<file path="config.mk">
export PLATFORM = asap7
export DESIGN_NAME = pipeline_hazard_ctrl
export DESIGN_NICKNAME = d
export VERILOG_FILES = /design/src/rtl/hazard_pkg.sv /design/src/rtl/hazard_scoreboard.sv /design/src/rtl/pipeline_hazard_ctrl.sv
export SDC_FILE = /design/constraint.sdc
export NUM_CORES = 1
export LEC_CHECK = 0
export BUFFER_PORTS_ARGS = -buffer_cell BUFx2_ASAP7_75t_R
export CORE_ASPECT_RATIO = 0.9
export CORE_MARGIN = 1.5
export CORE_UTILIZATION = 57
export CORNER = TC
export DETAILED_ROUTE_END_ITERATION = 10
export PLACE_DENSITY_LB_ADDON = 0.25
export SLEW_MARGIN = 25
export SYNTH_ARGS = -nofsm -noshare
export SYNTH_HDL_FRONTEND = slang
export SYNTH_SLANG_ARGS = --single-unit
</file>
<file path="constraint.sdc">
# times in ps, capacitances in fF
create_clock -name clk_i -period 370 [get_ports clk_i]
set_input_delay 18.5 -clock clk_i [delete_from_list [all_inputs] [get_ports clk_i]]
set_output_delay 18.5 -clock clk_i [all_outputs]
set_load 3 [all_outputs]
</file>
<file path="src/rtl/hazard_pkg.sv">
// +-----------------------------------------------------------------------+
// | hazard_pkg: shared types and constants for the pipeline hazard unit   |
// | Rev 1.0                                                               |
// +-----------------------------------------------------------------------+
`default_nettype none

package hazard_pkg;

   localparam int HZ_ADDR_W = 4;

   typedef enum logic [1:0] {
      ST_RUN      = 2'd0,
      ST_MEM_WAIT = 2'd1,
      ST_FLUSH    = 2'd2
   } state_e;

   localparam logic [1:0] FWD_REG = 2'b00;
   localparam logic [1:0] FWD_MEM = 2'b01;
   localparam logic [1:0] FWD_WB  = 2'b10;

   typedef struct packed {
      logic                 valid;
      logic [HZ_ADDR_W-1:0] waddr;
      logic                 wen;
      logic                 is_load;
      logic [HZ_ADDR_W-1:0] rs;
      logic [HZ_ADDR_W-1:0] rt;
      logic                 rs_used;
      logic                 rt_used;
   } slot_t;

   // A load still in MEM has no data yet, so only WB may supply it.
   function automatic logic [1:0] fwd_sel(input logic used,
                                          input logic [HZ_ADDR_W-1:0] addr,
                                          input slot_t mem,
                                          input slot_t wb);
      logic [1:0] sel;
      sel = FWD_REG;
      if (used && (addr != '0)) begin
         if (mem.valid && mem.wen && !mem.is_load && (mem.waddr == addr))
            sel = FWD_MEM;
         else if (wb.valid && wb.wen && (wb.waddr == addr))
            sel = FWD_WB;
      end
      return sel;
   endfunction

endpackage

`default_nettype wire

</file>
<file path="src/rtl/hazard_scoreboard.sv">
// +-----------------------------------------------------------------------+
// | hazard_scoreboard: EXE/MEM/WB shadow slots, load-use and forwarding   |
// | Rev 1.0                                                               |
// +-----------------------------------------------------------------------+
`default_nettype none

module hazard_scoreboard
   import hazard_pkg::*;
(
   input  logic       clk_i,
   input  logic       rst_ni,
   input  logic       advance_i,
   input  logic       load_i,
   input  slot_t      id_slot_i,
   output logic       lu_hazard_o,
   output logic [1:0] fwd_a_o,
   output logic [1:0] fwd_b_o
);

   slot_t exe_q;
   slot_t mem_q;
   slot_t wb_q;

   always_ff @(posedge clk_i or negedge rst_ni) begin
      if (!rst_ni) begin
         exe_q <= '0;
         mem_q <= '0;
         wb_q  <= '0;
      end else if (advance_i) begin
         wb_q  <= mem_q;
         mem_q <= exe_q;
         exe_q <= load_i ? id_slot_i : '0;
      end
   end

   assign lu_hazard_o = exe_q.valid & exe_q.is_load & exe_q.wen &
                        (exe_q.waddr != '0) & id_slot_i.valid &
                        ((id_slot_i.rs_used & (id_slot_i.rs == exe_q.waddr)) |
                         (id_slot_i.rt_used & (id_slot_i.rt == exe_q.waddr)));

   assign fwd_a_o = fwd_sel(exe_q.rs_used, exe_q.rs, mem_q, wb_q);
   assign fwd_b_o = fwd_sel(exe_q.rt_used, exe_q.rt, mem_q, wb_q);

endmodule

`default_nettype wire

</file>
<file path="src/rtl/pipeline_hazard_ctrl.sv">
// +-----------------------------------------------------------------------+
// | pipeline_hazard_ctrl: stall/flush/freeze sequencing for 5-stage pipe  |
// | Rev 1.0                                                               |
// +-----------------------------------------------------------------------+
`default_nettype none

module pipeline_hazard_ctrl
   import hazard_pkg::*;
#(
   parameter int ADDR_W       = 4,
   parameter int FLUSH_CYCLES = 1,
   parameter int CNT_W        = 16
)(
   input  logic              clk_i,
   input  logic              rst_ni,
   input  logic              id_valid_i,
   input  logic [ADDR_W-1:0] id_rs_i,
   input  logic [ADDR_W-1:0] id_rt_i,
   input  logic              id_rs_used_i,
   input  logic              id_rt_used_i,
   input  logic [ADDR_W-1:0] id_waddr_i,
   input  logic              id_wen_i,
   input  logic              id_is_load_i,
   input  logic              branch_taken_exe_i,
   input  logic              dmem_req_i,
   input  logic              dmem_ready_i,
   output logic              pc_en_o,
   output logic              if_id_en_o,
   output logic              id_exe_en_o,
   output logic              exe_mem_en_o,
   output logic              mem_wb_en_o,
   output logic              flush_if_id_o,
   output logic              flush_id_exe_o,
   output logic [1:0]        fwd_a_o,
   output logic [1:0]        fwd_b_o,
   output logic [CNT_W-1:0]  stall_cnt_o
);

   state_e           state_q, state_d;
   state_e           ret_q, ret_d;
   logic [1:0]       fcnt_q, fcnt_d;
   logic [CNT_W-1:0] stall_q;

   state_e eff_state;
   logic   frozen;
   logic   flushing;
   logic   lu_hazard;
   slot_t  id_slot;

   assign id_slot = '{valid:   id_valid_i,
                      waddr:   id_waddr_i,
                      wen:     id_wen_i,
                      is_load: id_is_load_i,
                      rs:      id_rs_i,
                      rt:      id_rt_i,
                      rs_used: id_rs_used_i,
                      rt_used: id_rt_used_i};

   // The cycle dmem_ready rises is already unfrozen and behaves as the saved state.
   assign eff_state = (state_q == ST_MEM_WAIT) ? ret_q : state_q;
   assign frozen    = dmem_req_i & ~dmem_ready_i;

   always_comb begin
      state_d  = state_q;
      ret_d    = ret_q;
      fcnt_d   = fcnt_q;
      flushing = 1'b0;
      if (frozen) begin
         if (state_q != ST_MEM_WAIT)
            ret_d = state_q;
         state_d = ST_MEM_WAIT;
      end else if (branch_taken_exe_i) begin
         flushing = 1'b1;
         if (FLUSH_CYCLES > 1) begin
            state_d = ST_FLUSH;
            fcnt_d  = 2'(FLUSH_CYCLES - 1);
         end else begin
            state_d = ST_RUN;
            fcnt_d  = 2'd0;
         end
      end else if (eff_state == ST_FLUSH) begin
         flushing = 1'b1;
         if (fcnt_q <= 2'd1) begin
            state_d = ST_RUN;
            fcnt_d  = 2'd0;
         end else begin
            state_d = ST_FLUSH;
            fcnt_d  = fcnt_q - 2'd1;
         end
      end else begin
         state_d = ST_RUN;
      end
   end

   always_comb begin
      pc_en_o        = 1'b1;
      if_id_en_o     = 1'b1;
      id_exe_en_o    = 1'b1;
      exe_mem_en_o   = 1'b1;
      mem_wb_en_o    = 1'b1;
      flush_if_id_o  = 1'b0;
      flush_id_exe_o = 1'b0;
      if (!rst_ni) begin
         pc_en_o        = 1'b0;
         if_id_en_o     = 1'b0;
         id_exe_en_o    = 1'b0;
         exe_mem_en_o   = 1'b0;
         mem_wb_en_o    = 1'b0;
         flush_if_id_o  = 1'b1;
         flush_id_exe_o = 1'b1;
      end else if (frozen) begin
         pc_en_o      = 1'b0;
         if_id_en_o   = 1'b0;
         id_exe_en_o  = 1'b0;
         exe_mem_en_o = 1'b0;
         mem_wb_en_o  = 1'b0;
      end else if (flushing) begin
         flush_if_id_o  = 1'b1;
         flush_id_exe_o = 1'b1;
      end else if (lu_hazard) begin
         pc_en_o        = 1'b0;
         if_id_en_o     = 1'b0;
         flush_id_exe_o = 1'b1;
      end
   end

   always_ff @(posedge clk_i or negedge rst_ni) begin
      if (!rst_ni) begin
         state_q <= ST_RUN;
         ret_q   <= ST_RUN;
         fcnt_q  <= 2'd0;
         stall_q <= '0;
      end else begin
         state_q <= state_d;
         ret_q   <= ret_d;
         fcnt_q  <= fcnt_d;
         if (!pc_en_o && (stall_q != '1))
            stall_q <= stall_q + {{(CNT_W-1){1'b0}}, 1'b1};
      end
   end

   assign stall_cnt_o = stall_q;

   hazard_scoreboard u_scoreboard (
      .clk_i       (clk_i),
      .rst_ni      (rst_ni),
      .advance_i   (~frozen),
      .load_i      (id_exe_en_o & ~flush_id_exe_o),
      .id_slot_i   (id_slot),
      .lu_hazard_o (lu_hazard),
      .fwd_a_o     (fwd_a_o),
      .fwd_b_o     (fwd_b_o)
   );

endmodule

`default_nettype wire

</file>
# Word level (Yosys, flattened, before mapping)
# Index checks and enable logic that the tools add are counted.
op_classes:
  n_reduce_logical: 18
  bitwise_logic: 13
  n_eq_ne: 10
  multipliers: 0
  n_div: 0
  n_addsub: 2
  order_cmp: 1
  shifts: 0
  muxes: 31
ops:
  columns: ["operator", "count"]
  rows:
  - ["$mux W2", 14]
  - ["$eq A4 B4 Y1", 6]
  - ["$mux W17", 1]
  - ["$add A16 B1 Y16 const B", 1]
  - ["$mux W1", 16]
  - ["$ne A16 B16 Y1 const B", 1]
  - ["$reduce_bool A4 Y1", 3]
  - ["$logic_and A1 B1 Y1", 10]
  - ["$and A1 B1 Y1", 9]
  - ["$reduce_and A2 Y1", 2]
  - ["$not A1 Y1", 3]
  - ["$eq A2 B1 Y1 const B", 1]
  - ["$eq A2 B2 Y1 const B", 1]
  - ["$le A2 B1 Y1 const B", 1]
  - ["$logic_not A1 Y1", 2]
  - ["$ne A2 B1 Y1 const B", 1]
  - ["$reduce_bool A2 Y1", 1]
  - ["$sub A2 B1 Y2 const B", 1]
  - ["$or A1 B1 Y1", 1]
word_totals:
  inputBits: 22
  latchBits: 0
  ram_bits: 0
  word_cells: 94
  memories: 0
  mem_bits_ro: 0
  output_inout_bits: 27
  register_bits: 52

# Longest topological paths before layout
# Gate-level depths: netlist (run 1).
depth:
  ltp_word: 12
  depth_mapped: 8
  mapped_depth_nobuf: 6

# Cells and area by module
# Synthesis (run 1) repeated with hierarchy kept, for this count alone.
hier_totals:
  cells_unflattened: 293
  hier_area_um2: 43.128
by_module_without_submodules:
  columns: ["mod", "seq_area_each_um2", "cells_per_inst", "n_inst", "area_each_um2"]
  rows:
  - ["hazard_scoreboard", 11.372, 177, 1, 25.486]
  - ["pipeline_hazard_ctrl", 8.340, 116, 1, 17.642]

# Worst setup path before layout (run 1)
# No wires, ideal clock.
synth_path:
  path_type: "reg-to-reg"
  start: "register u_scoreboard.exe_q[15] (netlist bit)"
  end: "register stall_q[15], in the netlist stall_cnt_o[15]"
  arrival_ps: 302.0
  period_less_slack_ps: 328.7
  path_stages_with_launch: 9
  n_path_buf: 2
  setup_slack_ps: 41.3
  t_required_ps: 343.3
  setup_ps: 26.7
  cell_sequence: "DFFASRHQNx1 XNOR2x2 OR5x1 AO21x1 OA21x2 BUFx6f BUFx12f OR5x1 NAND2x1"
synth_between:
  elab_chain_len: 10
  word_cells_on_any_way: 15
  cone_classes: "2 x eq/ne; 4 x mux; 6 x bitwise; 3 x reduce/logical"
synth_lines:
  columns: ["element", "line", "source"]
  rows:
  - ["start, declared", "hazard_scoreboard.sv:20", "slot_t exe_q;"]
  - ["start signal, assigned", "hazard_scoreboard.sv:32", "exe_q <= load_i ? id_slot_i : '0;"]
  - ["$eq A4 B4 Y1 (tied with other cells)", "hazard_scoreboard.sv:38", "((id_slot_i.rs_used & (id_slot_i.rs == exe_q.waddr)) |"]
  - ["$and A1 B1 Y1, on equally long branches", "hazard_scoreboard.sv:38, hazard_scoreboard.sv:36, hazard_scoreboard.sv:39", null]
  - ["$or A1 B1 Y1 or $and A1 B1 Y1 (tied branches)", "hazard_scoreboard.sv:38, hazard_scoreboard.sv:37", null]
  - ["$and A1 B1 Y1 (*)", "hazard_scoreboard.sv:37", "(exe_q.waddr != '0) & id_slot_i.valid &"]
  - ["$mux W1 (*) (4 in series)", null, null]
  - ["net if_id_en_o", "pipeline_hazard_ctrl.sv:28", "output logic if_id_en_o,"]
  - ["$logic_not A1 Y1 (*)", "pipeline_hazard_ctrl.sv:137", "if (!pc_en_o && (stall_q != '1))"]
  - ["$logic_and A1 B1 Y1 (*)", "pipeline_hazard_ctrl.sv:137", null]
  - ["end signal, assigned", "pipeline_hazard_ctrl.sv:138", "stall_q <= stall_q + {{(CNT_W-1){1'b0}}, 1'b1};"]
  - ["end, declared", "pipeline_hazard_ctrl.sv:42", "logic [CNT_W-1:0] stall_q;"]
# Mark *: on every way through the listed nets, which the timed path passes. The rest lies on a longest branch.
# A chain may end at the register's enable or synchronous reset.

# Worst setup path after layout (run 1)
layout_path:
  start: "register u_scoreboard.exe_q[12] (netlist bit)"
  end: "output flush_id_exe_o"
layout_between:
  elab_chain_len: 8
  word_cells_on_any_way: 13
  cone_classes: "2 x eq/ne; 4 x mux; 6 x bitwise; 1 x reduce/logical"
layout_lines:
  columns: ["element", "line", "source"]
  rows:
  - ["$eq A4 B4 Y1 (tied with other cells)", "hazard_scoreboard.sv:38", null]
  - ["$and A1 B1 Y1, on equally long branches", "hazard_scoreboard.sv:38, hazard_scoreboard.sv:36, hazard_scoreboard.sv:39", null]
  - ["$or A1 B1 Y1 or $and A1 B1 Y1 (tied branches)", "hazard_scoreboard.sv:38, hazard_scoreboard.sv:37", null]
  - ["$and A1 B1 Y1 (*)", "hazard_scoreboard.sv:37", null]
  - ["$mux W1 (*)", "pipeline_hazard_ctrl.sv:120", "end else if (lu_hazard) begin"]
  - ["$mux W1 (*)", "pipeline_hazard_ctrl.sv:117", "end else if (flushing) begin"]
  - ["$mux W1 (*)", "pipeline_hazard_ctrl.sv:111", "end else if (frozen) begin"]
  - ["$mux W1 (*)", "pipeline_hazard_ctrl.sv:103", "if (!rst_ni) begin"]
  - ["end, declared", "pipeline_hazard_ctrl.sv:33", "output logic flush_id_exe_o,"]
# Mark *: on every way between the ends. The rest lies on a longest branch, timed or not.

==> results of run 1 <==
[worst max-delay path: stages (launching register included)]
cell and delay, ps:
DFFASRHQNx1 81, XNOR2x2 43, OR5x1 46, AO21x1 27
AND3x4 34, OAI21x1 13, BUFx2 28
[through the flow]
step           hold slack, ps  instance area, sq um
2_1_floorplan           -2.66                  42.5
3_3_place_gp             37.0                  46.9
6_report                 1.50                  51.1
3_5_place_dp             37.7                  46.9
5_1_grt                  2.72                  51.1
4_1_cts                 0.494                  50.5
[report_power, final]
part	total [uW]	internal (uW)	switching, uW
Sequential	192	162	29.2
Combinational	164	83.7	80.2
Clock	81.4	27.8	53.6
[final cells by class]
class,count,area share [%]
flip-flops and latches,52,38.6
well taps,58,3.31
tie cells,52,4.45
multi-input cells,151,34.3
inverters,45,3.85
clock inverters,2,0.314
clock buffers,6,1.11
repair buffers,96,14.0
[layout by cell type (no fill, tap or decap), types with 4 or more instances in the layout]
master       instances
BUFx2               93
DFFASRHQNx1         52
TIEHIx1             52
INVx1               45
XNOR2x2             33
AO32x1              17
NAND2x1             14
OA21x2              14
OR4x1               12
AND3x1               8
AND4x1               8
OR5x1                7
NOR2x1               7
OR3x1                7
BUFx3                7
AOI21x1              5
AO21x1               4
[worst max-delay path by stage]
stage                     slack, ps  cells past startpoint               to
after CTS                         7                      5          pc_en_o
after detailed placement         36                      6   stall_cnt_o[3]
after global routing              4                      6   flush_id_exe_o
after floorplan                  41                      8  stall_cnt_o[15]
final                            18                      6   flush_id_exe_o
after global placement           44                      6   stall_cnt_o[3]
[layer usage]
| metal | up-vias | part of all wire, % | global-route usage, % |
|---|---|---|---|
| M7 | - | 0 | 0 |
| M6 | 0 | 0 | 0 |
| M5 | 0 | 3.0 | 2.04 |
| M4 | 32 | 11 | 2.12 |
| M3 | 193 | 49 | 14.7 |
| M2 | 1615 | 37 | 18.0 |
| M1 | 1113 | - | - |
[state kept, by name (all words and copies together) (netlist names)]
register            count
fcnt_q                  2
ret_q                   2
stall_cnt_o            16
state_q                 2
u_scoreboard.exe_q     17
u_scoreboard.mem_q      7
u_scoreboard.wb_q       6
[kinds of logic after synthesis]
kind of cell,synth area share (%)
other,0.109
flip-flops,48.9
AND/OR/NAND/NOR,16.5
XOR/XNOR,14.4
buffers and inverters,7.71
AO/OA/AOI/OAI,12.3
[repair_timing]
action / CTS / global route
setup buffers: 0 / 4
resized for setup: 1 / 1
setup endpoints to repair: 1 / 3
hold buffers: 39 / 1
hold endpoints to repair: 45 / 1
==> run summary, run 1 <==
Along the worst path, the maximum fanout reaches 6. The logs give 25 ps for the worst setup slack for register-to-register paths and 410 for the total placed cells including tap cells. The number of warning messages in the yosys log came out at 1. Average wire per standard cell: 1.74 um.

The worst path meets setup with 17.6 ps of slack. The logs give 0 ps for the total negative setup slack and 0.0323 uW for the leakage power summed over all cells. The number of antenna diodes in the final layout is 0. The tree is rooted in a BUFx2. The logs give 0 for the total overflow reported by the global router and 0 for the number of hold violations in the final report. Wires add up to 804 um.

The initialized floorplan defines 29 standard-cell rows. On the final layout, the worst clock skew is 6.37 ps. For the worst flop-to-flop path, the logic depth is 7. The number of distinct standard cells referenced by the synthesized netlist is 25.

For the routed length on M4, the log shows 88 um. The area used by sequential logic in the layout is 19.7 sq um, and the count of pins on the block boundary is 49. Portion of the post-synthesis area used by sequential elements: 48.9%. The worst setup path is launched from a register.

The post-detailed-placement half-perimeter wirelength was 579 um; the count of nets after finishing was 425. The startpoint of the most critical register-to-register path is u_scoreboard.exe_q[12]. The first detailed-routing pass ran for 4 iterations. IR analysis of the VDD net gives a maximum drop of 0.00252 V. The fraction of the cycle the final worst path needs works out to 95.3%. The flow ran to the end, and the final reports show no timing, DRC or antenna violations.

Sorting the synthesized cells by area gives the leading types as DFFASRHQNx1 (49%), XNOR2x2 (13%), AO32x1 (4.9%). At the later pin of the worst-skew pair, clock insertion delay measures 58 ps. For this run, asynchronously set or reset flops after synthesis account for 100%. The first routing iteration left 83 violations. The data required time of the critical path was 352 ps.

TritonCTS built the clock tree. The arrival time of data at the critical path endpoint is 334 ps, and the mean instance size in the synthesized netlist is 0.154 sq um. The area growth from synthesis to final layout was 26.8%.

Reg-to-reg critical path endpoint: stall_cnt_o[3]. In this run the deepest clock path goes through 2 buffers. The maximum level of the CTS H-tree is 2, and the effective utilization at floorplan is 58.5%. Clock tree synthesis inserted a total of 5 buffers. Headroom to the max-slew limit came out at 66.7%. Worst hold-check path type: input port to asynchronous set/reset pin.

Max-cap violations in this run came to 0. Counting instances in the post-synthesis netlist gives the leading cell types as DFFASRHQNx1 (52), INVx1 (45), XNOR2x2 (33), AO32x1 (17). The floorplan step defined a die boundary enclosing 130 sq um. From bottom edge to top edge, the die measures 11.0 um.

After detailed routing, the number of remaining DRC violations is 0. Maximum achievable frequency: 2840 MHz. The endpoint class of the critical path was a primary output. Dividing the detail-routed via count by the number of cells gives 6.39. The run gives 17.5 sq um as the area of combinational cells with multiple inputs.

The critical path is of the register to primary output type. Buffers placed on the I/O ports in this run total 48. The clock transition at the register clock pins on the worst setup and hold paths after CTS was 48 ps. The cell area after synthesis is 40.3 sq um, and the number of global-route vias before repair is 2726. The first global-routing pass estimated 1.30 mm of wire. The floorplan step set the die width to 11.9 um.

The minimum clock period is 352 ps. Actual slew at the worst max-slew pin: 107 ps. The routability congestion estimate from global placement was 0.546; the number of synthesized register bits was 52. The most frequent cell after synthesis was DFFASRHQNx1. Measured on the finished design, the core utilization comes to 74.1%. Summed over all instances, the cell type with the most area after synthesis is DFFASRHQNx1. Global routing consumed, over all layers together, 7.54% of the routing resources.

Fill cells in the final layout number 349. The fraction of layout cells with a size suffix above 1 is 39.4%. The clock drives 52 sinks. The power density over the cells was 8550 nW/um^2.

Post-route total power: 437 uW. The flip-flop cell with the highest count after synthesis is DFFASRHQNx1. For the number of max-slew violations in the final report, the log shows 0.

The tools report the start point of the critical path as u_scoreboard.exe_q[12]. Setup violations remaining at the end of the flow were counted as 0. Setup repair after global routing left no endpoint under its margin. The logs give 0 for the count of antenna-violating nets left after detailed routing and 36.4 ps for the pre-CTS setup slack.

Summed over its instances, the top area cell type makes up 48.9% of the synthesized netlist area. Post-layout instance count excluding filler cells: 462. Entering global routing, the biggest net connects 35 pins. The via count was 2953; the gate count after technology mapping was 261. The M2 layer wirelength in the final routing was 301 um. Detailed routing placed a total of 390 um of wire on M3. Area of the core: 68.9 sq um.
(Power assumes the default switching activity.)
==> run 2, diff against run 1 <==
--- a/config.mk
+++ b/config.mk
@@ -5,10 +5,11 @@
 export SDC_FILE = /design/constraint.sdc
 export NUM_CORES = 1
 export LEC_CHECK = 0
+export ABC_AREA = 1
 export BUFFER_PORTS_ARGS = -buffer_cell BUFx2_ASAP7_75t_R
 export CORE_ASPECT_RATIO = 0.9
 export CORE_MARGIN = 1.5
-export CORE_UTILIZATION = 57
+export CORE_UTILIZATION = 59
 export CORNER = TC
 export DETAILED_ROUTE_END_ITERATION = 10
 export PLACE_DENSITY_LB_ADDON = 0.25
==> run 2 against run 1 <==
  * The run now ends with hold timing unresolved
  * First-iteration DRC count fell by 27%
  * Combinational power is 16% lower
  * Critical path depth grew 1
  * Via count rose by 14%
  * Highest routed layer unchanged
  * Fmax decreased by 0.67%
  * Clock skew up 0.38 ps
  * Critical path type unchanged
  * Worst hold slack worse by 5.9 ps
  * Flip-flop and latch count stayed put
==> run summary, run 2 <==
The setup path with the least slack is of type register to primary output. The routed layout has 3377 vias. Summed over all layers, the global routing overflow is 0.

VDD sags by at most 0.00252 V. The count of antenna-violating nets left after detailed routing was 0; the maximum achievable frequency was 2820 MHz. The routability congestion estimate from global placement was 0.579. 0 antenna diodes ended up in the layout. In this run the power density over the cells is 6420 nW/um^2.

The area growth from synthesis to final layout was 22.5%; the area of the core was 79.5 sq um. By area the synthesized netlist is led by DFFASRHQNx1 (41%), OAI21x1 (8.7%), XOR2x2 (7.9%). Counting stages on the worst path, the most repeated cell is AOI21x1. The worst hold margin was -4.40 ps. The total negative setup slack came out at 0 ps.

STA classifies the critical path startpoint as a register. Clock tree synthesis selected as its root buffer the cell BUFx2. The number of warning messages in the yosys log is 1, and the total global routing track utilization is 7.96%. The die covers 146 sq um. The actual slew at the worst max-slew pin is 176 ps. The flip-flop cell with the highest count after synthesis was DFFASRHQNx1.

The number of global-route vias before repair is 3105, and the number of buffers inserted during clock tree synthesis is 5. The worst slew slack as a fraction of its limit came out at 44.9%. The mean instance size in the synthesized netlist was 0.149 sq um; the post-detailed-placement half-perimeter wirelength was 671 um. The tools report the number of hold violations in the final report as 13.

The biggest area contributor in the post-synthesis netlist is DFFASRHQNx1. The width of the die was 12.6 um; the maximum level of the CTS H-tree was 2. Clock-pin slew was measured on the worst setup and hold paths at 47 ps. Counting instances in the post-synthesis netlist gives the leading cell types as DFFASRHQNx1 (52), INVx1 (47), OAI21x1 (36), NOR2x1 (30), XOR2x2 (24). Worst hold-check path type: input port to asynchronous set/reset pin. The signal on the critical path passes through XNOR2x2, NOR2x1, NAND3x1, AOI21x1, AOI21x1, BUFx6f, BUFx2. TritonCTS built the clock tree. For the final database, setup skew stands at 6.76 ps.

The first global-routing pass estimated 1.55 mm of wire. The clock period could shrink to 355 ps. The tools report the count of nets after finishing as 492. The leading cell type in the layout, fill and taps excluded was BUFx2.

The library cells used most frequently in the layout, excluding fill and tap cells, are BUFx2 (96), DFFASRHQNx1 (52), TIEHIx1 (52), INVx1 (47), OAI21x1 (36). The pre-antenna-repair detailed-routing pass consisted of 4 iterations. In this run the power spent charging and discharging nets is 148 uW. The area of combinational cells with multiple inputs was 24.5 sq um; the maximum number of pins on one net before global-route repair was 55. After floorplanning, the core was divided into 31 placement rows. The run gives 59 ps as the later-pin clock latency in the skew report. The number of different library cells used by synthesis comes to 32. The tools report the effective utilization at floorplan as 61.0%. For the number of remaining DRC errors, the log shows 0. Dividing the final minimum period by the clock period gives 95.9%.

The clock passes through at most 2 buffers. The portion of the post-synthesis area used by sequential elements is 40.6%, and the share of power burned in registers is 38.5%. The sum of routed wire length over all layers is 934 um. The count of pins on the block boundary was 49; the final core utilization was 74.7%. The gate count after technology mapping is 326. The largest incremental delay on the critical path is 88 ps, and the number of synthesized register bits is 52. Combinational logic is responsible for 35.8% of the overall power.

The data required time of the critical path was 352 ps. The final reports fail on hold timing. The analysis attributes to cell leakage a power of 0.0411 uW.

The number of flip-flops under the largest register name came out at 17. The clock net in this run drives a total of 52 sinks. The logs give 0 for the number of max-slew violations in the final report and 48.5 sq um for the cell area after synthesis.

Share of flip-flops with an asynchronous set or reset: 100%. Across the run, the number of max-cap violations was 0. In this run the biggest area consumer among cell types represents 40.6% of the synthesized area.

For the count of fill cells added during filler insertion, the log shows 392. The endpoint class of the critical path is a primary output. Number of I/O port buffers: 48.

The flow ran to the end, but the final reports show violations. Setup violations remaining at the end of the flow were counted as 0. The fraction of layout cells with a size suffix above 1 is 36.5%. From bottom edge to top edge, the die measures 11.6 um.

The sequential cells in the finished layout cover a total of 19.7 sq um. The tools report the starting DRC count in detailed routing as 61. In this run the worst path has a maximum fanout of 13. STA puts the critical path data arrival time at 336 ps.

The average wire per standard cell is 1.75 um. Switching power as a share of total power: 38.8%. The internal portion of the total power is 234 uW. Setup repair after global routing left no endpoint under its margin.

Counting flops per register, the top entry is u_scoreboard.exe_q. The cell at the slowest stage of the critical path was DFFASRHQNx1. Using the TritonRoute via totals, the vias-per-cell ratio works out to 6.34.

In this run, the clock network consumes 25.6% of the power. DFFASRHQNx1 is the most common cell in the netlist.
## run 2: area by class of cell
cell class / count / area share [%]
Clock buffer: 8 / 1.59
Inverter: 55 / 4.29
Multi-Input combinational cell: 202 / 41.2
Sequential cell: 52 / 33.2
Tap cell: 62 / 3.04
Tie cell: 52 / 3.83
Timing Repair Buffer: 102 / 12.9
## run 2: cells by family after synthesis
| group | count (synthesis) | synth area share, % |
|---|---|---|
| and+or+nand+nor | 84 | 18.7 |
| xor gates and xnor gates | 38 | 12.6 |
| other | 1 | 0.0901 |
| buffers and inverters | 71 | 8.83 |
| AOI/OAI and AO/OA | 80 | 19.1 |
| DFF | 52 | 40.6 |
## run 2: final timing paths
check,cells after the start,endpoint,slack [ps],start
hold reg to reg,1,u_scoreboard.mem_q[10],55,u_scoreboard.mem_q[10]
min in group clk_i,4,fcnt_q[1],1,branch_taken_exe_i
setup / recovery,7,if_id_en_o,15,u_scoreboard.exe_q[14]
hold / removal,2,stall_cnt_o[5],-4,rst_ni
setup reg to reg,9,stall_cnt_o[1],38,u_scoreboard.exe_q[13]
max in group asynchronous,2,stall_cnt_o[11],327,rst_ni
## run 2: metal layers
| metal | vias up | track usage (%) | wire length, um | part of all wire, % |
|---|---|---|---|---|
| M1 | 1271 | - | - | - |
| M2 | 1861 | 18.3 | 346 | 37 |
| M3 | 207 | 16.3 | 468 | 50 |
| M7 | - | 0 | 0 | 0 |
| M5 | 0 | 1.95 | 27 | 2.9 |
| M4 | 38 | 2.02 | 92 | 9.9 |
| M6 | 0 | 0 | 0 | 0 |
## run 2: timing repair
| item | CTS | global route |
|---|---|---|
| endpoints found under the hold margin | 31 | 2 |
| hold buffers | 41 | 2 |
| pin swaps | 0 | 0 |
| endpoints found under the setup margin | 2 | 2 |
| setup buffers | 7 | 0 |
| gates resized for setup | 0 | 3 |
## run 2: through the flow
stage	worst slack [ps]	total power (uW)	std cells	area [sq um]
floorplan	79.1	252	377	50.8
global placement	63.2	276	475	54.7
detailed placement	56.2	278	475	54.7
CTS	4.32	382	531	59.2
global route	4.48	396	533	59.4
finish	15.2	382	533	59.4
## run 2: worst max-delay path, delay by kind of cell (launching register included)
kind                      cells  cell delay (ps)
AOI/OAI and AO/OA             2               51
xor gates and xnor gates      1               38
buffers and inverters         2               63
DFF                           1               88
and+or+nand+nor               2               32
## run 2: power groups by stage
stage	clock, uW	sequential (uW)	combinational [uW]
2_1_floorplan	0	147	105
3_3_place_gp	0	152	124
3_5_place_dp	0	152	126
4_1_cts	98.7	147	136
5_1_grt	104	149	143
6_report	98.0	147	137
==> run 3, diff against run 2 <==
--- a/config.mk
+++ b/config.mk
@@ -12,6 +12,7 @@
 export CORE_UTILIZATION = 59
 export CORNER = TC
 export DETAILED_ROUTE_END_ITERATION = 10
+export GPL_TIMING_DRIVEN = 0
 export PLACE_DENSITY_LB_ADDON = 0.25
 export SLEW_MARGIN = 25
 export SYNTH_ARGS = -nofsm -noshare
==> run 3 against run 2 <==
  * The run now ends clean
  * Via count is 0.59% higher
  * Sequential share of layout area is 0.88 points lower
  * Setup slack better by 9.5 ps
  * Final area is 2.7% higher
  * First-iteration DRC count is 36% higher
  * Largest power group unchanged
==> run summary, run 3 (synthesis gave the netlist of run 2 again) <==
The run finished with clean final reports. The power density over the cells was 6030 nW/um^2. More flip-flops sit in one register than any other, and that register is u_scoreboard.exe_q.

The final setup skew came out at 6.12 ps. Setup repair after global routing left no endpoint under its margin. The number of endpoints failing setup at the final stage is 0. In the final layout, the share of cells above drive strength 1 is 38.5%. Worst hold-check path type: input port to register. The number of hold violations in the final report came out at 0. After legalization and detailed placement, the total HPWL measured 707 um.

The minimum clock period came out at 345 ps. The later-pin clock latency in the skew report is 58 ps. Across the whole layout, storage elements account for 19.7 sq um.

The number of flip-flops under the largest register name is 17, and the area of the core is 79.5 sq um. The first-pass iteration count of the detailed router came out at 4. The worst-case IR drop observed on VDD is 0.00211 V. The number of buffers between clock root and the deepest sink was 2. The critical path in this run is classified as register to primary output.

The run gives 49 as the count of pins on the block boundary. The largest fanout of any net on the critical path was 11; the worst setup slack for register-to-register paths was 50 ps. Clock tree synthesis inserted a total of 5 buffers. The clock transition at the register clock pins on the worst setup and hold paths after CTS is 45 ps. The worst path uses 93.3% of the clock period.

After detailed routing, the wire length on M2 is 358 um. Entering global routing, the biggest net connects 19 pins. In this run the tightest slew margin relative to its limit is 75.8%.

The first global-routing pass estimated 1.55 mm of wire. Data on the critical path is required at its endpoint by 352 ps. Max-cap violations in this run came to 0.

The worst setup path is launched from a register. For this design the static power due to leakage is 0.0433 uW. 0 antenna diodes ended up in the layout. The starting DRC count in detailed routing was 83. Clock tree synthesis selected as its root buffer the cell BUFx2.

The worst setup path is captured at a primary output. The highest metal layer with signal wires is M5. The switching power of the nets was 147 uW. TritonCTS built the clock tree. Leaving out fill and tap cells, the most frequent cells in the layout are BUFx2 (111), DFFASRHQNx1 (52), TIEHIx1 (52), INVx1 (47), OAI21x1 (36).

The clock network accounts for 21.5% of the total power. The internal power is 222 uW. The routed layout has 3397 vias. The routability congestion estimate from global placement is 0.557, and the number of gates given a new drive strength after cts is 0.

The tools report the count of fill cells added during filler insertion as 385. After routing, the total negative slack on setup checks comes to 0 ps. The logs give 52 for the clock sink count and 2900 MHz for the maximum achievable frequency. Across every metal layer, demand over resource in global routing totals 7.88%.

The tools report the effective utilization at floorplan as 61.0%. The multi-input combinational cells in the finished layout cover a total of 24.5 sq um. Of the total power, registers draw 39.5%. Wire segments on M4 add up to 82 um in the final route. Net switching is 39.8% of the power. The floorplan step defined a die boundary enclosing 146 sq um. The die is 12.6 um wide.

The H-tree was split into 2 levels. Number of remaining DRC errors: 0. Using the TritonRoute via totals, the vias-per-cell ratio works out to 6.20.

The die height is 11.6 um, and the number of max-slew violations in the final report is 0. The area growth from synthesis to final layout came out at 25.8%. Once placement finished, the instance area stood at 56.6 sq um. Summed over all layers, the routed wires come to 929 um.

Number of global-route vias before repair: 3297. After routing the design area is 61.1 sq um. The count of nets left with antenna violations once routing finished came out at 0.

The logs give 457 um for the detailed-routed wire length on M3 and 507 for the count of nets after finishing. Per report_power, the combinational group accounts for 39.0% of the total. The tools report the arrival time of data at the critical path endpoint as 327 ps.

The library cell used most frequently in the layout, excluding fill and tap cells, is BUFx2. The total overflow left after global routing is 0. After detailed routing, the average wire length per cell comes to 1.70 um. During placement, the flow inserted port buffers numbering 47. The floorplan has 31 rows. The actual slew at the worst max-slew pin is 77.4 ps.
==> run 3: changes by cell type in the layout (fill, tap and decap cells not counted) <==
cell    before  now
BUFx5        0    1
BUFx3       10    2
BUFx2       96  111
BUFx12       0    1
BUFx6f       1    7
==> run 3: area by class of cell <==
type                    count  share of cell area (%)
well taps                  62                    2.96
plain buffers              16                    2.84
inverters                  55                    4.18
clock buffers               8                    1.12
repair buffers            101                    12.8
flip-flops and latches     52                    32.3
tie cells                  52                    3.72
multi-input cells         202                    40.1
==> run 3: timing repair <==
| action | in CTS | in global routing |
|---|---|---|
| endpoints found under the hold margin | 51 | 5 |
| setup buffers | 1 | 0 |
| endpoints found under the setup margin | 1 | 0 |
| hold buffers | 45 | 5 |
==> run 3: power by group through the flow <==
| stage | clock (uW) | sequential (uW) | combinational, uW |
|---|---|---|---|
| detailed placement | 0 | 150 | 134 |
| finish | 79.3 | 145 | 143 |
| global route | 84.9 | 147 | 151 |
| floorplan | 0 | 147 | 105 |
| global placement | 0 | 149 | 131 |
| CTS | 79.4 | 145 | 143 |
==> run 3: final timing paths <==
path,start,to,cells after the start
setup / recovery,u_scoreboard.exe_q[14],pc_en_o,9
hold / removal,id_waddr_i[0],u_scoreboard.exe_q[12],5
setup reg to reg,stall_cnt_o[0],stall_cnt_o[6],9
hold reg to reg,u_scoreboard.mem_q[10],u_scoreboard.mem_q[10],1
max in group asynchronous,rst_ni,u_scoreboard.exe_q[7],7
min in group asynchronous,rst_ni,stall_cnt_o[6],5
==> run 3: metal layers <==
| layer | GRT usage (%) | up-vias |
|---|---|---|
| M7 | 0 | - |
| M6 | 0 | 0 |
| M5 | 1.76 | 0 |
| M4 | 1.97 | 34 |
| M3 | 15.8 | 177 |
| M2 | 18.8 | 1884 |
| M1 | - | 1302 |
==> run 3: stage by stage <==
stage          power (uW)  setup slack (ps)  hold slack (ps)  std cells  utilization (%)
4_1_cts               368              23.7            0.207        543             76.3
6_report              368              24.7             2.96        548             76.8
2_1_floorplan         252              79.1            -2.66        377                -
3_5_place_dp          284              53.5             24.8        489             71.2
5_1_grt               382              7.34            0.429        548             76.8
3_3_place_gp          280              9.90             39.2        486             70.4
==> run 3: critical path, stage by stage (launching register included) <==
cell         delay, ps
DFFASRHQNx1         69
BUFx6f              26
XNOR2x2             30
NOR2x1              14
NAND3x1             17
AOI21x1             19
AOI21x1             20
BUFx6f              28
BUFx2               21
BUFx2               22
